$ cat config.mk
export PLATFORM = asap7
export DESIGN_NAME = seg7_display_ctrl
export DESIGN_NICKNAME = d
export VERILOG_FILES = /design/src/rtl/seg7_pkg.sv /design/src/rtl/decode_hex.sv /design/src/rtl/seg7_display_ctrl.sv
export SDC_FILE = /design/constraint.sdc
export NUM_CORES = 1
export LEC_CHECK = 0
export BUFFER_PORTS_ARGS = -buffer_cell BUFx2_ASAP7_75t_R
export CAP_MARGIN = 40
export CORE_AREA = 2.5 2.5 18.1 13.7
export CORNER = WC
export CTS_CLUSTER_SIZE = 8
export DETAILED_ROUTE_END_ITERATION = 8
export DIE_AREA = 0 0 20.6 16.2
export PLACE_DENSITY_LB_ADDON = 0.25
export SLEW_MARGIN = 20
export SYNTH_ARGS = -nofsm -noshare
export SYNTH_HDL_FRONTEND = slang
export SYNTH_SLANG_ARGS = --single-unit
$ cat constraint.sdc
# times in ps, capacitances in fF
create_clock -name clk_i -period 1125 [get_ports clk_i]
set_input_delay 56.25 -clock clk_i [delete_from_list [all_inputs] [get_ports clk_i]]
set_output_delay 56.25 -clock clk_i [all_outputs]
set_load 5 [all_outputs]
$ cat src/rtl/seg7_pkg.sv
// Shared definitions for the seven-segment display controller: display modes,
// the blank pattern and the active-low g..a hex glyph table.
package seg7_pkg;

  typedef enum logic [1:0] {
    MODE_HEX = 2'd0,
    MODE_LZB = 2'd1,
    MODE_OFF = 2'd2
  } mode_e;

  localparam logic [6:0] SEG_BLANK = 7'h7F;

  // Index 15 is the leftmost entry, index 0 the rightmost.
  localparam logic [15:0][6:0] HEX_GLYPH = {
    7'h0E, 7'h06, 7'h21, 7'h46, 7'h03, 7'h08, 7'h10, 7'h00,
    7'h78, 7'h02, 7'h12, 7'h19, 7'h30, 7'h24, 7'h79, 7'h40
  };

endpackage

$ cat src/rtl/decode_hex.sv
// Nibble to active-low seven-segment glyph (bit order g..a).
module decode_hex
  import seg7_pkg::*;
(
  input  logic [3:0] i_nib,
  output logic [6:0] o_seg
);

  assign o_seg = HEX_GLYPH[i_nib];

endmodule

$ cat src/rtl/seg7_display_ctrl.sv
// Multi-digit seven-segment controller: handshake-loaded digit latch, leading-zero
// blanking, display-off mode and per-digit blinking from an internal prescaler.
module seg7_display_ctrl
  import seg7_pkg::*;
#(
  parameter int NUM_DIGITS = 8,
  parameter int BLINK_DIV  = 25_000_000
) (
  input  logic                    clk_i,
  input  logic                    rst_i,
  input  logic                    wr_valid_i,
  output logic                    wr_ready_o,
  input  logic [4*NUM_DIGITS-1:0] wr_data_i,
  input  logic [1:0]              wr_mode_i,
  input  logic [NUM_DIGITS-1:0]   wr_blink_i,
  input  logic                    hold_i,
  output logic [7*NUM_DIGITS-1:0] seg_o,
  output logic                    blink_phase_o
);

  localparam int CNT_W = $clog2(BLINK_DIV);

  logic [4*NUM_DIGITS-1:0]        r_data;
  logic [1:0]                     r_mode;
  logic [NUM_DIGITS-1:0]          r_blink;
  logic [CNT_W-1:0]               r_cnt;
  logic                           r_phase;
  logic [7*NUM_DIGITS-1:0]        r_seg;

  logic                           w_accept;
  logic [NUM_DIGITS-1:0]          w_lead;
  logic [NUM_DIGITS-1:0][6:0]     w_glyph;
  logic [NUM_DIGITS-1:0][6:0]     w_seg_nxt;

  assign wr_ready_o    = ~hold_i & ~rst_i;
  assign w_accept      = wr_valid_i & wr_ready_o;
  assign seg_o         = r_seg;
  assign blink_phase_o = r_phase;

  // Stage 0: digit latch loaded on accepted handshake
  always_ff @(posedge clk_i or posedge rst_i) begin
    if (rst_i) begin
      r_data  <= '0;
      r_mode  <= MODE_OFF;
      r_blink <= '0;
    end else if (w_accept) begin
      r_data  <= wr_data_i;
      r_mode  <= wr_mode_i;
      r_blink <= wr_blink_i;
    end
  end

  // Restart the blink cycle on every accepted write so new data shows at once
  always_ff @(posedge clk_i or posedge rst_i) begin
    if (rst_i) begin
      r_cnt   <= '0;
      r_phase <= 1'b0;
    end else if (w_accept) begin
      r_cnt   <= '0;
      r_phase <= 1'b0;
    end else if (r_cnt == CNT_W'(BLINK_DIV - 1)) begin
      r_cnt   <= '0;
      r_phase <= ~r_phase;
    end else begin
      r_cnt   <= r_cnt + CNT_W'(1);
    end
  end

  for (genvar g = 0; g < NUM_DIGITS; g++) begin : g_dec
    decode_hex u_dec (
      .i_nib (r_data[4*g +: 4]),
      .o_seg (w_glyph[g])
    );
  end

  // w_lead[i] is set when digit i or any more significant digit is non-zero
  always_comb begin
    logic v_scan;
    v_scan = 1'b0;
    w_lead = '0;
    for (int i = NUM_DIGITS - 1; i >= 0; i--) begin
      v_scan    = v_scan | (r_data[4*i +: 4] != 4'd0);
      w_lead[i] = v_scan;
    end
    w_lead[0] = 1'b1;
  end

  always_comb begin
    w_seg_nxt = '0;
    for (int i = 0; i < NUM_DIGITS; i++) begin
      w_seg_nxt[i] = w_glyph[i];
      case (r_mode)
        MODE_HEX: w_seg_nxt[i] = w_glyph[i];
        MODE_LZB: if (!w_lead[i]) w_seg_nxt[i] = SEG_BLANK;
        default:  w_seg_nxt[i] = SEG_BLANK;
      endcase
      if (r_phase && r_blink[i]) w_seg_nxt[i] = SEG_BLANK;
    end
  end

  // Stage 1: registered segment outputs
  always_ff @(posedge clk_i or posedge rst_i) begin
    if (rst_i) begin
      r_seg <= {NUM_DIGITS{SEG_BLANK}};
    end else begin
      r_seg <= w_seg_nxt;
    end
  end

endmodule

==> impl_metrics.json, run 1 <==
{
  "initial_utilization": 0.577,
  "skew_ps": 7.47,
  "m2_length_um": 695,
  "yosysWarnings": 1,
  "worst_setup_path_start_kind": "register",
  "grt_pass1_vias": 6969,
  "worstPathArrival_ps": 597,
  "synth_ff_type": "DFFASRHQNx1",
  "cts_max_level": 4,
  "clk_path_buf_depth": 2,
  "power.internal_mw": 0.239,
  "synth_compound_area_frac": 0.206,
  "synth_top_area_share": 0.485,
  "synthArstFlopShare": 1.00,
  "period_needed_ps": 507,
  "clockPowerShare": 0.314,
  "layout.nets": 1035,
  "dp_hpwl_um": 1520,
  "cts.sinks": 124,
  "firstDrtPassIters": 4,
  "design.die.area_um2": 334,
  "cp.required_ps": 1215,
  "m3WireLength_um": 1100,
  "synth_area_leaders": "DFFASRHQNx1 (49%), AO21x1 (7.6%), OA21x2 (5.3%)",
  "p_seq_frac": 0.365,
  "grt_max_degree": 66,
  "switching_share": 0.334,
  "ctsResizeCount": 0,
  "die_height_um": 16.2,
  "p_sw_mw": 0.121,
  "synth_comb_area_leader": "compound AO/OA/AOI/OAI gates",
  "ant_nets": 0,
  "outcome": "finished, final reports clean",
  "synth_seq_cells": 124,
  "root_buffer": "BUFx4",
  "final_cell_count_no_fill": 1082,
  "max_cap_violations": 0,
  "slew_viol_final": 0,
  "io_buffers": 103,
  "hold_class": "primary input to register",
  "drive_gt1_frac": 0.355,
  "drt-initial-drc-count": 249,
  "track_usage": 0.0775,
  "synth_top_cells_by_count": "DFFASRHQNx1 (124), INVx1 (97), AO21x1 (84)",
  "fmax_ghz": 1.97,
  "final_util": 0.726,
  "final_hold_viol_count": 0,
  "cp_max_fo": 12,
  "ir_drop_mv": 2.16,
  "setup-tns-final_ps": 0,
  "rows": 40,
  "area_growth_pct": 25.8,
  "syn-instance-count": 691,
  "yosysTopAreaCell": "DFFASRHQNx1",
  "dpl.cell_count": 961,
  "route.m4.wl_um": 291,
  "cts_tree": "done",
  "power.density_nw_per_um2": 2960,
  "finalWirelength_um": 2140,
  "insertion_delay_ps": 123,
  "worst_slew_pin_slew_ps": 220,
  "wl_per_cell_um": 1.98,
  "vias_per_cell": 6.97,
  "gp_congestion": 0.586,
  "combPwrFrac": 0.321,
  "cts.clk_slew.worst_paths_ps": 22,
  "yosys.area_share.adder": 0.00948,
  "rsz0062_at_grt": "false",
  "grt_first_pass_wirelength_um": 3460,
  "crit_type": "register to register",
  "cts_made_buffers": 17,
  "insertedDiodeCount": 0,
  "relSlewSlack": 0.312,
  "core_area_um2": 168,
  "drc": 0,
  "cp-end-kind": "register",
  "power_leakage_nw": 1160,
  "die_x_um": 20.6,
  "synthXorXnorAreaFrac": 0.0199,
  "post-route-period-util": 0.451,
  "vias": 7541,
  "nFillCells": 825,
  "postSynthAreaPerCell_um2": 0.140,
  "synth_most_common_cell": "DFFASRHQNx1",
  "io_pins": 104,
  "yosysSeqAreaShare": 0.485,
  "grt_remaining_overflow": 0,
  "synthDistinctLibCells": 30,
  "setup_viol": 0,
  "yosys.area_share.simple": 0.205,
  "synthesis.area_um2": 96.9
}
worst paths after layout:
path | from | end | slack [ps] | depth (start not counted)
min in group asynchronous | rst_i | seg_o[27]$_DFF_PP1_ | 24 | 5
min | wr_data_i[19] | r_data[19]$_DFFE_PP0P_ | 18 | 4
min reg2reg | r_cnt[14]$_DFF_PP0_ | r_cnt[14]$_DFF_PP0_ | 107 | 2
max in group asynchronous | rst_i | seg_o[52]$_DFF_PP1_ | 880 | 6
max | r_data[25]$_DFFE_PP0P_ | seg_o[12]$_DFF_PP1_ | 618 | 5
max reg2reg | r_data[25]$_DFFE_PP0P_ | seg_o[12]$_DFF_PP1_ | 618 | 5
layout by cell type, fill, tap and decap left out, drive strengths merged, types with 7 or more instances in the layout:
master     instances
XNOR2              7
OR4               14
AND3              47
OR2               18
INV              104
OAI21             16
DFFASRHQN        124
OA21              50
BUF              221
TIEHI            124
NAND2             35
AO221             28
OR3               34
AO21              84
MAJ                7
NOR2              24
AND4               7
AND2              35
timing repair:
item                       CTS  global route
setup buffers                0             0
hold buffers                85             2
hold endpoints to repair    66             6
setup endpoints to repair    0             0
logic make-up (layout without fill, tap and decap cells):
logic type,count (synthesis),count (layout)
AND/OR/NAND/NOR,220,220
AO/OA/AOI/OAI,190,190
buffers and inverters,137,325
flip-flops,124,124
XOR/XNOR,12,12
adder cells (fa/ha/maj),7,7
other,1,124
routing by layer:
metal / up-vias / global-route usage / share of wire
M1: 2830 / - / -
M7: - / 0 / 0
M4: 84 / 0.0334 / 0.14
M5: 0 / 0.0176 / 0.028
M3: 605 / 0.160 / 0.51
M2: 4022 / 0.166 / 0.32
M6: 0 / 0 / 0
sequential cells by signal (all words and copies together) (netlist names):
name	flops
r_data	32
r_cnt	25
blink_phase_o	1
r_mode	2
seg_o	56
r_blink	8
power groups by stage:
stage | clock (mW) | combinational [mW] | sequential (mW)
2_1_floorplan | 0 | 0.100 | 0.123
3_3_place_gp | 0 | 0.109 | 0.132
3_5_place_dp | 0 | 0.111 | 0.133
4_1_cts | 0.114 | 0.115 | 0.131
5_1_grt | 0.118 | 0.122 | 0.133
6_report | 0.113 | 0.116 | 0.132
worst max-delay path, stage by stage, from the launching register on:
cell         delay, ps
DFFASRHQNx1        140
AND4x1              72
AND4x1              58
AND3x1              64
AND5x1              92
OR4x2               45
area by class of cell:
cell class	instances	area [um^2]	share of cell area
Sequential cell	124	47.0	0.385
Multi-Input combinational cell	429	42.6	0.350
Timing Repair Buffer	196	14.8	0.122
Tie cell	124	5.42	0.0445
Clock buffer	25	4.86	0.0398
Inverter	97	4.29	0.0351
Tap cell	80	2.33	0.0191
Clock inverter	7	0.583	0.00478
stage by stage:
stage / total power [mW] / instance area [um^2] / setup slack, ps / hold slack (ps)
floorplan: 0.224 / 102 / 160 / 71.1
global placement: 0.242 / 110 / 632 / 96.7
finish: 0.361 / 122 / 618 / 18.0
global route: 0.373 / 122 / 604 / 12.3
CTS: 0.361 / 121 / 625 / 16.1
detailed placement: 0.244 / 110 / 620 / 97.0
(Power assumes the default switching activity.)
==> run 2, diff against run 1 <==
Clock period 1125 ps to 505 ps, I/O delays scaled along.
==> run 2 against run 1 <==
Non-clock buffer count rose by 74. Sequential power rose by 110%. Global-route usage grew 0.46 points. First-iteration DRC count up 12%. Largest cell class unchanged. Clock-buffer cell count increased by 3.
==> impl_metrics.json, run 2 (synthesis gave the netlist of run 1 again) <==
{
  "drc": 0,
  "worstReg2RegEnd": "r_cnt[20]$_DFF_PP0_",
  "track_usage": 0.0820,
  "rows": 40,
  "setup-tns-final_ps": 0,
  "wl_per_cell_um": 2.00,
  "cts.sinks": 124,
  "root_buffer": "BUFx4",
  "dp_hpwl_um": 1570,
  "hold_buffers": 132,
  "cts_max_level": 4,
  "hold-worst-slack_ps": 4.71,
  "layout_common_cells": "BUFx2 (267), DFFASRHQNx1 (124), TIEHIx1 (124), INVx1 (96), AO21x1 (84)",
  "r2r_start": "r_cnt[6]$_DFF_PP0_",
  "core_area_um2": 168,
  "gp_congestion": 0.568,
  "max_cap_violations": 0,
  "initial_utilization": 0.577,
  "r2r_cells": 5,
  "ant_nets": 0,
  "drt-initial-drc-count": 280,
  "largest_reg_flops": 56,
  "worstPathArrival_ps": 567,
  "setup_viol": 0,
  "ir_drop_mv": 3.33,
  "fmax_ghz": 2.09,
  "die_height_um": 16.2,
  "io_buffers": 103,
  "crit_type": "register to register",
  "cts_setup_buffers": 0,
  "design.die.area_um2": 334,
  "vias_per_cell": 6.98,
  "die_x_um": 20.6,
  "cp_max_fo": 14,
  "drive_gt1_frac": 0.399,
  "relSlewSlack": 0.382,
  "regToRegSetupSlack_ps": 27,
  "grt_pass1_vias": 7370,
  "cp-end-kind": "register",
  "io_pins": 104,
  "firstDrtPassIters": 4,
  "cp.required_ps": 594,
  "period_needed_ps": 478,
  "area_growth_pct": 31.5,
  "layout.nets": 1109,
  "clk_path_buf_depth": 2,
  "grt_max_degree": 82,
  "cts_tree": "done",
  "endpoint": "r_cnt[20]$_DFF_PP0_",
  "skew_ps": 8.71,
  "cp-startpoint": "r_cnt[6]$_DFF_PP0_",
  "outcome": "finished, final reports clean",
  "worst_slew_pin_slew_ps": 198,
  "finalWirelength_um": 2310,
  "final_hold_viol_count": 0,
  "cts_made_buffers": 17,
  "insertedDiodeCount": 0,
  "grt_first_pass_wirelength_um": 3640,
  "slew_viol_final": 0,
  "post-route-period-util": 0.947,
  "vias": 8062,
  "power.density_nw_per_um2": 6480,
  "grt_remaining_overflow": 0,
  "layout_commonest_cell": "BUFx2",
  "insertion_delay_ps": 124,
  "worst_setup_path_start_kind": "register",
  "cts.clk_slew.worst_paths_ps": 21,
  "power_leakage_nw": 1240,
  "hold_class": "primary input to async pin",
  "rsz0062_at_grt": "false",
  "ctsResizeCount": 0
}
==> run 2: cell types whose count changed in the layout (fill, tap and decap cells not counted), sizes merged <==
cell and change:
BUF +77, INV -4
==> run 2: final cells by class <==
type,instances,area [um^2]
Clock inverter,3,0.233
Inverter,97,4.32
Fill cell,743,40.5
Tap cell,80,2.33
Clock buffer,28,5.18
Tie cell,124,5.42
Multi-Input combinational cell,429,42.6
Sequential cell,124,47.0
Timing Repair Buffer,270,20.3
==> run 2: power by group <==
part,internal [mW],switching [mW]
Clock,0.164,0.0888
Sequential,0.250,0.0280
Combinational,0.140,0.154
==> run 2: worst min-delay path by stage <==
stage | cells past startpoint | end | slack, ps | startpoint
after global routing | 5 | r_blink[1]$_DFFE_PP0P_ | -0.3 | rst_i
final | 5 | r_blink[1]$_DFFE_PP0P_ | 5 | rst_i
after floorplan | 1 | r_mode[0]$_DFFE_PP0P_ | 40 | wr_mode_i[0]
after detailed placement | 2 | r_data[19]$_DFFE_PP0P_ | 66 | wr_data_i[19]
after global placement | 2 | r_data[16]$_DFFE_PP0P_ | 66 | wr_data_i[16]
after CTS | 5 | r_data[14]$_DFFE_PP0P_ | 11 | wr_data_i[14]
==> run 2: metrics by stage <==
| step | worst slack (ps) | power [mW] | cells | cell area [um^2] | util |
|---|---|---|---|---|---|
| detailed placement | 36.7 | 0.549 | 989 | 112 | 0.665 |
| floorplan | 23.8 | 0.497 | 814 | 102 | - |
| finish | 27.0 | 0.826 | 1155 | 127 | 0.759 |
| global route | 19.8 | 0.850 | 1155 | 127 | 0.759 |
| CTS | 30.5 | 0.822 | 1152 | 127 | 0.755 |
| global placement | 47.3 | 0.544 | 989 | 112 | 0.665 |
==> run 2: critical path, stage by stage, from the launching register on <==
cell and delay (ps):
DFFASRHQNx1 108, OR4x1 74, OR3x1 98, OR3x1 77, XOR2x2 58, AND2x2 28
==> run 2: layer usage <==
layer,global-route usage,vias to the layer above,routed length [um]
M7,0,-,0
M6,0,0,0
M5,0.0265,0,105
M4,0.0315,96,295
M3,0.172,690,1200
M2,0.170,4299,708
M1,-,2977,-
